==> config.mk <==
export PLATFORM = asap7
export DESIGN_NAME = puzzle_move_unit
export DESIGN_NICKNAME = d
export VERILOG_FILES = /design/src/rtl/puzzle_move_unit.sv
export SDC_FILE = /design/constraint.sdc
export NUM_CORES = 1
export LEC_CHECK = 0
export ABC_CLOCK_PERIOD_IN_PS = 318
export BUFFER_PORTS_ARGS = -buffer_cell BUFx2_ASAP7_75t_R
export CAP_MARGIN = 20
export CORE_AREA = 1 1 14.9 15.1
export CORNER = BC
export CTS_BUF_LIST = BUFx8_ASAP7_75t_R
export CTS_CLUSTER_DIAMETER = 15
export DETAILED_ROUTE_END_ITERATION = 8
export DIE_AREA = 0 0 15.9 16.1
export MAX_ROUTING_LAYER = M5
export PLACE_DENSITY = 0.69
export SYNTH_ARGS = -nofsm -noshare
export SYNTH_HDL_FRONTEND = slang
export SYNTH_SLANG_ARGS = --single-unit
==> constraint.sdc <==
# times in ps, capacitances in fF
create_clock -name clk -period 318 [get_ports clk]
set_input_delay 63.6 -clock clk [delete_from_list [all_inputs] [get_ports clk]]
set_output_delay 63.6 -clock clk [all_outputs]
set_load 2 [all_outputs]
==> src/rtl/puzzle_move_unit.sv <==
// Applies one blank-tile move to an 8-puzzle board read from the register file and
// writes the moved board back, reporting legality, goal match and the blank position.
module puzzle_move_unit #(
    parameter int unsigned WIDTH  = 44,
    parameter int unsigned ADDR_W = 5
) (
    input  logic              clk,
    input  logic              rst_n,
    input  logic              start,
    input  logic [ADDR_W-1:0] src_addr,
    input  logic [ADDR_W-1:0] dst_addr,
    input  logic [1:0]        dir,
    output logic [ADDR_W-1:0] rf_src,
    input  logic [WIDTH-1:0]  rf_rdata,
    output logic [ADDR_W-1:0] rf_dst,
    output logic              rf_we,
    output logic [WIDTH-1:0]  rf_wdata,
    output logic              busy,
    output logic              done,
    output logic              illegal,
    output logic              is_goal,
    output logic [3:0]        blank_pos
);

    localparam int unsigned CELLS     = 9;
    localparam int unsigned NIB       = 4;
    localparam int unsigned BOARD_W   = CELLS * NIB;
    localparam int unsigned DEPTH_W   = 8;
    localparam logic [BOARD_W-1:0] GOAL = 36'h012345678;
    localparam logic [3:0]   LAST_CELL = 4'd8;
    localparam logic [3:0]   NO_BLANK  = 4'hF;

    typedef enum logic [2:0] {
        S_IDLE, S_LOAD, S_SCAN, S_SWAP, S_WRITE, S_FAIL
    } state_e;

    state_e              state_q, state_d;
    logic [WIDTH-1:0]    board_q, board_d;
    logic [3:0]          cnt_q, cnt_d;
    logic [1:0]          dir_q, dir_d;
    logic [ADDR_W-1:0]   rf_src_q, rf_src_d, rf_dst_q, rf_dst_d;
    logic [WIDTH-1:0]    rf_wdata_q, rf_wdata_d;
    logic                rf_we_q, rf_we_d, busy_q, busy_d, done_q, done_d;
    logic                illegal_q, illegal_d, is_goal_q, is_goal_d;
    logic [3:0]          blank_pos_q, blank_pos_d;

    logic [3:0]          scan_cell_c, tgt_c, tgt_val_c;
    logic [1:0]          row_c, col_c;
    logic                move_ok_c;
    logic [WIDTH-1:0]    swapped_c;

    // Nibble under the scan pointer, plus row/column, target and legality of the blank
    always_comb begin
        scan_cell_c = 4'h0;
        for (int unsigned k = 0; k < CELLS; k++) begin
            if (4'(k) == cnt_q) scan_cell_c = board_q[NIB*(CELLS-1-k) +: NIB];
        end
        row_c = (blank_pos_q < 4'd3) ? 2'd0 : (blank_pos_q < 4'd6) ? 2'd1 : 2'd2;
        col_c = 2'(blank_pos_q - 4'(row_c) * 4'd3);
        tgt_c     = blank_pos_q;
        move_ok_c = 1'b0;
        case (dir_q)
            2'd0: begin move_ok_c = (row_c != 2'd0); tgt_c = blank_pos_q - 4'd3; end
            2'd1: begin move_ok_c = (row_c != 2'd2); tgt_c = blank_pos_q + 4'd3; end
            2'd2: begin move_ok_c = (col_c != 2'd0); tgt_c = blank_pos_q - 4'd1; end
            default: begin move_ok_c = (col_c != 2'd2); tgt_c = blank_pos_q + 4'd1; end
        endcase
        if (blank_pos_q == NO_BLANK) move_ok_c = 1'b0;
    end

    // Board with blank and target swapped and depth bumped (wraps mod 256)
    always_comb begin
        tgt_val_c = 4'h0;
        for (int unsigned k = 0; k < CELLS; k++) begin
            if (4'(k) == tgt_c) tgt_val_c = board_q[NIB*(CELLS-1-k) +: NIB];
        end
        swapped_c = board_q;
        for (int unsigned k = 0; k < CELLS; k++) begin
            if (4'(k) == blank_pos_q)  swapped_c[NIB*(CELLS-1-k) +: NIB] = tgt_val_c;
            else if (4'(k) == tgt_c)   swapped_c[NIB*(CELLS-1-k) +: NIB] = 4'h0;
        end
        swapped_c[BOARD_W +: DEPTH_W] = board_q[BOARD_W +: DEPTH_W] + 8'd1;
    end

    always_ff @(posedge clk) begin
        if (!rst_n) state_q <= S_IDLE;
        else        state_q <= state_d;
    end

    always_comb begin
        state_d = state_q;
        case (state_q)
            S_IDLE:  if (start) state_d = S_LOAD;
            S_LOAD:  state_d = S_SCAN;
            S_SCAN:  if (scan_cell_c == 4'h0 || cnt_q == LAST_CELL) state_d = S_SWAP;
            S_SWAP:  state_d = move_ok_c ? S_WRITE : S_FAIL;
            S_WRITE: state_d = S_IDLE;
            S_FAIL:  state_d = S_IDLE;
            default: state_d = S_IDLE;
        endcase
    end

    // Next values of the datapath and registered outputs
    always_comb begin
        board_d     = board_q;
        cnt_d       = cnt_q;
        dir_d       = dir_q;
        rf_src_d    = rf_src_q;
        rf_dst_d    = rf_dst_q;
        rf_wdata_d  = rf_wdata_q;
        illegal_d   = illegal_q;
        is_goal_d   = is_goal_q;
        blank_pos_d = blank_pos_q;
        rf_we_d     = (state_d == S_WRITE);
        done_d      = (state_d == S_WRITE) || (state_d == S_FAIL);
        busy_d      = (state_d != S_IDLE);
        case (state_q)
            S_IDLE: if (start) begin
                rf_src_d    = src_addr;
                rf_dst_d    = dst_addr;
                dir_d       = dir;
                cnt_d       = 4'd0;
                illegal_d   = 1'b0;
                is_goal_d   = 1'b0;
                blank_pos_d = 4'd0;
            end
            S_LOAD: board_d = rf_rdata;
            S_SCAN: begin
                if (scan_cell_c == 4'h0)     blank_pos_d = cnt_q;
                else if (cnt_q == LAST_CELL) blank_pos_d = NO_BLANK;
                else                         cnt_d = cnt_q + 4'd1;
            end
            S_SWAP: begin
                if (move_ok_c) begin
                    rf_wdata_d = swapped_c;
                    is_goal_d  = (swapped_c[BOARD_W-1:0] == GOAL);
                end else begin
                    illegal_d  = 1'b1;
                end
            end
            default: ;
        endcase
    end

    always_ff @(posedge clk) begin
        if (!rst_n) begin
            board_q     <= '0;
            cnt_q       <= '0;
            dir_q       <= '0;
            rf_src_q    <= '0;
            rf_dst_q    <= '0;
            rf_wdata_q  <= '0;
            rf_we_q     <= 1'b0;
            busy_q      <= 1'b0;
            done_q      <= 1'b0;
            illegal_q   <= 1'b0;
            is_goal_q   <= 1'b0;
            blank_pos_q <= '0;
        end else begin
            board_q     <= board_d;
            cnt_q       <= cnt_d;
            dir_q       <= dir_d;
            rf_src_q    <= rf_src_d;
            rf_dst_q    <= rf_dst_d;
            rf_wdata_q  <= rf_wdata_d;
            rf_we_q     <= rf_we_d;
            busy_q      <= busy_d;
            done_q      <= done_d;
            illegal_q   <= illegal_d;
            is_goal_q   <= is_goal_d;
            blank_pos_q <= blank_pos_d;
        end
    end

    assign rf_src    = rf_src_q;
    assign rf_dst    = rf_dst_q;
    assign rf_we     = rf_we_q;
    assign rf_wdata  = rf_wdata_q;
    assign busy      = busy_q;
    assign done      = done_q;
    assign illegal   = illegal_q;
    assign is_goal   = is_goal_q;
    assign blank_pos = blank_pos_q;

endmodule

* Yosys cells after proc, flatten, opt, wreduce, memory -nomap -nowiden
Cells that the tools add are included.
W data, S select, Z words.
** Operators by class
- Equality and inequality tests :: 42
- $mul :: 1
- Add/sub/neg operators :: 7
- Reduce and logical (&&, ||, !) cells :: 19
- Mux-type cells :: 57
- Order comparisons :: 2
** Operator list (number)
- $mux W4 :: 41
- $eq A3 B4 Y1 const A :: 12
- $eq A36 B29 Y1 const B :: 1
- $eq A2 B4 Y1 const A :: 6
- $logic_not A4 Y1 :: 4
- $pmux W4 S2 :: 2
- $ne A2 B2 Y1 const B :: 7
- $eq A1 B4 Y1 const A :: 3
- $eq A4 B4 Y1 const A :: 3
- $pmux W3 S4 :: 1
- $pmux W4 S3 :: 1
- $reduce_and A3 Y1 :: 3
- $add A4 B1 Y4 const B :: 2
- $add A8 B1 Y8 const B :: 1
- $eq A4 B4 Y1 const B :: 2
- $reduce_bool A2 Y1 :: 4
- $eq A3 B2 Y1 const B :: 2
- $eq A3 B3 Y1 const B :: 2
- $mux W3 :: 2
- $mux W1 :: 5
- $add A4 B2 Y4 const B :: 1
- $lt A4 B2 Y1 const B :: 1
- $lt A4 B3 Y1 const B :: 1
- $mux W2 :: 2
- 16 further kinds :: 19
** Word-level totals
- Register bits after elaboration :: 116
- Output and inout port bits :: 63
- Word-level logic and storage cells :: 141

* Longest topological paths before layout
Gate-level depths: netlist of the first run.
- Depth after elaboration :: 16
- Gate-level depth with buffers :: 13

* Least setup slack after synthesis of the first run
No wires, ideal clock.
- Path kind :: reg-to-reg
- Start :: register dir_q[1]
- End :: register is_goal_q, in the netlist is_goal
- Clock period less this slack :: 305.6 ps
- Slack :: 12.4 ps
- Cell stages (with the launch flop) :: 13
- Library setup time :: 15.0 ps
- Data arrival time :: 290.6 ps
- Path through :: DFFHQNx1 -> BUFx3 -> INVx2 -> AND4x1 -> OA31x2 -> OAI21x1 -> OA221x2 -> OA211x2 -> BUFx6f -> OR3x1 -> AOI22x1 -> AND5x1 -> AO21x2
** On the way
- Cells in the longest elaborated chain, start to end :: 16
** Ends and longest elaborated chain
- start: declaration :: RTL line 40 : logic [1:0] dir_q, dir_d;
- start signal: assignment :: RTL line 162 : dir_q <= dir_d;
- $eq A2 B2 Y1, or another cell as far along :: RTL line 62 : case (dir_q)
- $pmux W4 S3 :: RTL line 62
- $logic_not A4 Y1 :: RTL line 75, 80
- $mux W4 (9 in a row) :: RTL line 75 : if (4'(k) == tgt_c) tgt_val_c = board_q[NIB*(CELLS-1-k) +: NIB];
- $mux W4 :: RTL line 79 : if (4'(k) == blank_pos_q) swapped_c[NIB*(CELLS-1-k) +: NIB] = tgt_val_c;
- $eq A36 B29 Y1 :: RTL line 136 : is_goal_d = (swapped_c[BOARD_W-1:0] == GOAL);
- $mux W1 :: RTL line 134 : if (move_ok_c) begin
- $pmux W1 S2 :: RTL line 117 : case (state_q)
- end signal: assignment :: RTL line 170 : is_goal_q <= is_goal_d;
- end: declaration :: RTL line 44 : logic illegal_q, illegal_d, is_goal_q, is_goal_d;
Parallel ways exist; a longest one is shown, timed or not. The select of a mux whose other input is x is not followed.
A chain may end at the register's enable or synchronous reset.

* Final worst setup path of the first run
- Start :: register blank_pos_q[0], in the netlist blank_pos[0]
- End :: register is_goal_q, in the netlist is_goal
** On the way
- Cells in the longest elaborated chain, start to end :: 16
** Ends and longest elaborated chain
- start: declaration :: RTL line 45 : logic [3:0] blank_pos_q, blank_pos_d;
- start signal: assignment :: RTL line 171 : blank_pos_q <= blank_pos_d;
- $add A4 B1 Y4, or another cell as far along :: RTL line 66 : default: begin move_ok_c = (col_c != 2'd2); tgt_c = blank_pos_q + 4'd1; end
- $pmux W4 S3 :: RTL line 62
- $logic_not A4 Y1 :: RTL line 75, 80
- $mux W4 (9 in a row) :: RTL line 75
- $mux W4 :: RTL line 79
- $eq A36 B29 Y1 :: RTL line 136
- $mux W1 :: RTL line 134
- $pmux W1 S2 :: RTL line 117
Parallel ways exist; a longest one is shown, timed or not. The select of a mux whose other input is x is not followed.

==> impl_metrics.csv, run 1 <==
group,metric,value,unit
flow_run,drv_cap,0,
layout,nNetsFinal,943,
drt,drt-initial-drc-count,291,
layout,multiInputGateArea,53.4,um2
timing,worst_clock_skew,3.88,ps
layout,regArea,33.6,um2
worst_setup_path,worstPathArrival,351,ps
global_route,grt_pass1_vias,7192,
layout,antenna_cells,0,
power_and_ir_drop,p_per_area,14400,nW/um2
worst_hold_path,min_path_type,"in2reg",
worst_setup_path,timing.rr.start,"blank_pos[0]",
layout,fill_cells,1047,
worst_setup_path,crit_type,"reg2reg",
cts,cts_buffers,17,
timing,finalHoldViolCount,0,
timing,fin_crit,311,ps
die,dieArea,256,um2
synthesis,ys_types,46,
timing,max-slew-margin-rel,0.652,
die,fp.dieH,16.1,um
worst_setup_path,cp_max_fo,26,
worst_setup_path,worstPathRequired,358,ps
drt,route.antenna.remaining_nets,0,
drt,drc,0,
worst_setup_path,crit_end,"is_goal",
drt,drt_wl_total,2.40,mm
synthesis,synth_top_cell_by_area,"DFFHQNx1",
cts,clk_latency,49,ps
die,die_w,15.9,um
cts,cts_sinks,115,
synthesis,syn_area,95.7,um2
die,rows,51,
placed_design,dp_hpwl,1.83,mm
placed_design,numPortBuffers,121,
synthesis,ys_warn_count,1,
synthesis,post_synth.cell_area_avg,0.125,um2
worst_hold_path,worstHoldPathCells,2,
synthesis,synth_nets,822,
global_route,grt_pass1_wl,3.69,mm
cts,cts_buffer_depth,2,
cts,ctsRootBufferMaster,"BUFx8",
timing,worst_pin_slew,111,ps
synthesis,synth_most_common_cell,"DFFHQNx1",
placed_design,gp_congestion,0.714,
timing,whs,33.9,ps
die,coreArea,190,um2
cts,cts_tree,"built",
global_route,gr-total-overflow,0,
die,boundaryPins,122,
layout,syn_to_final_growth,16.6,%
worst_setup_path,crit_start,"blank_pos[0]",
worst_setup_path,reg2regPathDepth,12,
timing,timing.final.ws_setup,7.16,ps
worst_setup_path,cp-end-kind,"flip-flop",
placed_design,pre_cts_ws,5.22,ps
synthesis,ys_seq_area_frac,0.350,
drt,drt_first_pass_iters,4,
timing,final-setup-viol-count,0,
worst_setup_path,reg2reg_setup_slack,7,ps
power_and_ir_drop,max-vdd-ir-drop,4310,uV
cts,clk_pin_slew_worst_paths,14,ps
drt,vias_per_cell,7.70,
synthesis,synth_flop_cell,"DFFHQNx1",
status,status,"finished clean",
cts,h-tree-depth,4,
synthesis,synth.area.top_cells,"DFFHQNx1 35%, OA211x2 11%, AOI211x1 5.7%",
timing,max_freq,3220,MHz
drt,wire_per_inst,2.40,um
timing,final_max_slew_viol_count,0,
synthesis,synth-seq-cells,115,
synthesis,netlist_top_cells_count,"115 x DFFHQNx1, 94 x OA211x2, 92 x INVx1",
drt,vias,7697,
worst_setup_path,start_kind,"flip-flop",
timing,finalSetupTns,0,ps
timing,fin_crit_sh,0.977,
synthesis,yosysTopAreaCellShare,0.350,
power_and_ir_drop,power.leakage,0.0751,uW
synthesis,async_flop_share,0,
global_route,grt_max_degree,68,
synthesis,synthCells,763,
timing,grt_setup_unrepaired,"false",
placed_design,placed_area,106,um2
die,start_util,0.503,
global_route,grt_use_total,0.147,
power_and_ir_drop,finalPower,1610,uW
layout,fin_area,112,um2
cts,hold_buffers,0,
worst_setup_path,r2r_end,"is_goal",
layout,layout-drive-gt1-share,0.441,
## critical path: stages (launching register included)
cell      delay [ps]
DFFHQNx1          38
BUFx6f            22
INVx1             23
OR5x1             24
AND2x2            17
OA222x2           25
OA221x2           17
OA211x2           28
BUFx3             20
AO31x2            16
AND4x1            23
AND5x1            27
AO21x2            16
## through the flow
stage                     std cells  utilization
after global placement          964        0.558
after detailed placement        964        0.558
after floorplan                 763            -
after global routing            999        0.586
after CTS                       996        0.584
final                           999        0.586
## worst min-delay path by stage
stage / endpoint / slack [ps] / from
after detailed placement: rf_wdata[34] / 40 / rf_wdata[34]
after global placement: rf_wdata[11] / 40 / rf_wdata[11]
after floorplan: rf_wdata[31] / 39 / rf_wdata[31]
after CTS: board_q[19] / 33 / rf_rdata[19]
final: board_q[35] / 34 / rf_rdata[35]
after global routing: board_q[9] / 32 / rf_rdata[9]
## placed cells by master (no fill, tap or decap), drive strengths merged
master	instances
OAI21	7
NAND3	3
NAND2	54
AOI211	31
INV	108
MAJ	1
OA222	3
OR4	15
AO32	2
NOR2	10
AO21	59
XNOR2	2
OA211	94
OA21	31
OA31	1
OA22	3
DFFHQN	115
OR5	6
AO22	1
AND5	7
BUF	175
AO222	3
AO211	1
CKINVDC	2
AND2	35
AND4	14
OR3	51
AO221	2
AO31	3
OA221	1
OR2	16
XOR2	3
AND3	33
NOR3	2
AOI22	1
AOI21	2
## timing repair
action	4_1_cts	5_1_grt
resized for setup	0	6
setup buffers	0	3
endpoints found under the hold margin	0	0
setup endpoints to repair	0	20
## logic make-up (layout without fill, tap and decap cells)
kind of cell,Yosys count,count (layout),share of synthesized area
flip-flops,115,115,0.350
adder cells (fa/ha/maj),1,1,0.00137
AND/OR/NAND/NOR,246,246,0.240
XOR/XNOR,5,5,0.00868
AO/OA/AOI/OAI,245,245,0.308
buffers and inverters,151,285,0.0923
## layout make-up
class | instances | area share
Multi-Input combinational cell | 497 | 0.479
Clock buffer | 17 | 0.0267
Tap cell | 102 | 0.0267
Inverter | 95 | 0.0378
Sequential cell | 115 | 0.301
Timing Repair Buffer | 158 | 0.112
Clock inverter | 15 | 0.0174
## where the power goes
part           internal (uW)  switching [uW]  total, uW
Combinational            194             188        382
Clock                    276             277        554
Sequential               618            52.1        670
Total                   1090             517       1610
## routing by layer
metal,vias to the layer above,part of all wire,wire (um),global-route usage
M4,121,0.099,237,0.0385
M6,0,0,0,-
M7,-,0,0,-
M5,0,0.053,128,0.0453
M3,549,0.47,1140,0.219
M1,2983,-,-,-
M2,4044,0.37,892,0.253
## state kept, by name (all words and copies together) (netlist names), 2 cells and up
register and count:
board_q 44, cnt_q 4, blank_pos 4, state_q 3, rf_wdata 44, dir_q 2, rf_dst 5, rf_src 5
Power figures use the tool's default switching activity.
==> inputs of run 2 (changes only) <==
- BUFFER_PORTS_ARGS: -buffer_cell BUFx2_ASAP7_75t_R -> default
- DONT_BUFFER_PORTS: default -> 1
- PLACE_DENSITY: 0.69 -> 0.63
==> impl_metrics.csv, run 2 (synthesized netlist as in run 1, its figures left out) <==
group,metric,value,unit
cts,cts_sinks,115,
die,boundaryPins,122,
drt,wire_per_inst,2.70,um
global_route,grt_max_degree,84,
layout,nNetsFinal,822,
timing,fin_crit,311,ps
layout,fin_area,103,um2
die,dieArea,256,um2
worst_setup_path,cp-end-kind,"flip-flop",
timing,timing.final.ws_setup,6.67,ps
drt,drt-initial-drc-count,254,
timing,worst_pin_slew,113,ps
power_and_ir_drop,p_sw,504,uW
power_and_ir_drop,share_seq_of_total_power,0.423,
global_route,grt_pass1_vias,6611,
worst_setup_path,cp_max_fo,9,
drt,wl_m4,245,um
layout,final_cell_mix,"114 x DFFHQNx1, 94 x OA211x2, 92 x INVx1, 57 x AO21x1, 53 x NAND2x1",
drt,wl_m2,892,um
cts,ctsRootBufferMaster,"BUFx8",
worst_hold_path,holdPathEnd,"rf_wdata[40]",
worst_setup_path,r2r_end,"is_goal",
timing,max_freq,3210,MHz
timing,finalHoldViolCount,0,
cts,h-tree-depth,4,
worst_setup_path,cp_num_buf_inv,1,
worst_setup_path,crit_start,"blank_pos[1]",
cts,hold_buffers,0,
placed_design,pre_cts_ws,7.40,ps
drt,vias,7261,
layout,final_cells,878,
drt,wl_m3,1.10,mm
cts,clk_pin_slew_worst_paths,13,ps
placed_design,place_inst,846,
placed_design,dp_hpwl,1.80,mm
worst_setup_path,crit_slowest_cell,"OR5x1",
worst_hold_path,worstHoldPathCells,1,
placed_design,gp_congestion,0.677,
drt,drc,0,
layout,antenna_cells,0,
worst_setup_path,worstPathRequired,358,ps
die,coreArea,190,um2
die,die_w,15.9,um
drt,drt_wl_total,2.37,mm
global_route,gr-total-overflow,0,
die,rows,51,
placed_design,placed_area,97.7,um2
layout,syn_to_final_growth,7.57,%
power_and_ir_drop,max-vdd-ir-drop,4890,uV
cts,clk_latency,48,ps
drt,vias_per_cell,8.27,
worst_hold_path,min_from,"rst_n",
worst_setup_path,start_kind,"flip-flop",
global_route,grt_pass1_wl,3.59,mm
drt,route.antenna.remaining_nets,0,
worst_setup_path,reg2reg_setup_slack,7,ps
timing,final_max_slew_viol_count,0,
worst_setup_path,reg2regPathDepth,11,
worst_setup_path,crit_family,"simple AND/OR/NAND/NOR gates",
flow_run,drv_cap,0,
status,status,"finished clean",
timing,finalSetupTns,0,ps
power_and_ir_drop,combinationalPowerShare,0.219,
global_route,grt_use_total,0.146,
worst_setup_path,crit_path_max_incr_delay,41,ps
layout,layout_commonest_cell,"DFFHQNx1",
worst_setup_path,crit_type,"reg2reg",
timing,max-slew-margin-rel,0.646,
layout,fill_cells,1011,
worst_setup_path,worstPathArrival,351,ps
placed_design,numPortBuffers,0,
power_and_ir_drop,p_per_area,15400,nW/um2
worst_hold_path,min_path_type,"in2reg",
power_and_ir_drop,clockPowerShare,0.358,
power_and_ir_drop,sw_frac_of_total,0.318,
worst_setup_path,timing.rr.start,"blank_pos[1]",
drt,drt_first_pass_iters,4,
layout,layout-drive-gt1-share,0.353,
cts,cts_buffers,17,
timing,worst_clock_skew,3.55,ps
timing,grt_setup_unrepaired,"false",
die,start_util,0.503,
timing,fin_crit_sh,0.979,
die,fp.dieH,16.1,um
timing,final-setup-viol-count,0,
power_and_ir_drop,p_int,1080,uW
cts,cts_tree,"built",
cts,cts_buffer_depth,2,
worst_setup_path,path_cells,"BUFx6f -> XOR2x1 -> OR5x1 -> AND2x2 -> OA22x2 -> OA211x2 -> AND3x2 -> NAND2x1 -> AND5x2 -> AND5x1 -> AO21x2",
power_and_ir_drop,power.leakage,0.0685,uW
[run 2: cell count changes in the layout (fill, tap and decap cells not counted), sizes merged]
| cell | before | now |
|---|---|---|
| INV | 108 | 106 |
| BUF | 175 | 55 |
| CKINVDC | 2 | 3 |
[run 2: repair_timing]
item,in CTS,in global routing
setup buffers,0,0
gates resized for setup,0,2
endpoints found under the setup margin,0,1
[run 2: layout make-up]
class / count / area [um2] / share of cell area
Clock buffer: 18 / 3.15 / 0.0306
Clock inverter: 14 / 2.13 / 0.0207
Inverter: 95 / 4.21 / 0.0409
Multi-Input combinational cell: 497 / 53.4 / 0.519
Sequential cell: 115 / 33.5 / 0.326
Tap cell: 102 / 2.97 / 0.0289
Timing Repair Buffer: 37 / 3.53 / 0.0343
[run 2: how the worst max path moves through the flow]
stage / end / slack [ps] / cells past startpoint
finish: is_goal / 7 / 11
global route: is_goal / 0.5 / 11
CTS: is_goal / 8 / 11
detailed placement: is_goal / 7 / 11
global placement: is_goal / 10 / 11
floorplan: is_goal / 12 / 12
[run 2: per-stage QoR]
| step | power, uW | util | hold slack (ps) |
|---|---|---|---|
| floorplan | 990 | - | 39.0 |
| global placement | 1030 | 0.513 | 40.2 |
| detailed placement | 1030 | 0.513 | 40.2 |
| CTS | 1590 | 0.541 | 18.6 |
| global route | 1620 | 0.541 | 19.4 |
| finish | 1580 | 0.541 | 20.9 |
[run 2: per-layer routing]
layer	part of all wire	global-route usage	vias up
M5	0.056	0.0454	0
M3	0.46	0.209	507
M1	-	-	2743
M4	0.10	0.0369	116
M6	0	-	0
M7	0	-	-
M2	0.38	0.259	3895
[run 2: power by group through the flow]
stage / Clock, uW / Sequential [uW] / Combinational [uW]
6_report: 568 / 670 / 347
5_1_grt: 591 / 672 / 360
4_1_cts: 573 / 670 / 344
3_5_place_dp: 0 / 687 / 343
3_3_place_gp: 0 / 686 / 340
2_1_floorplan: 0 / 673 / 317
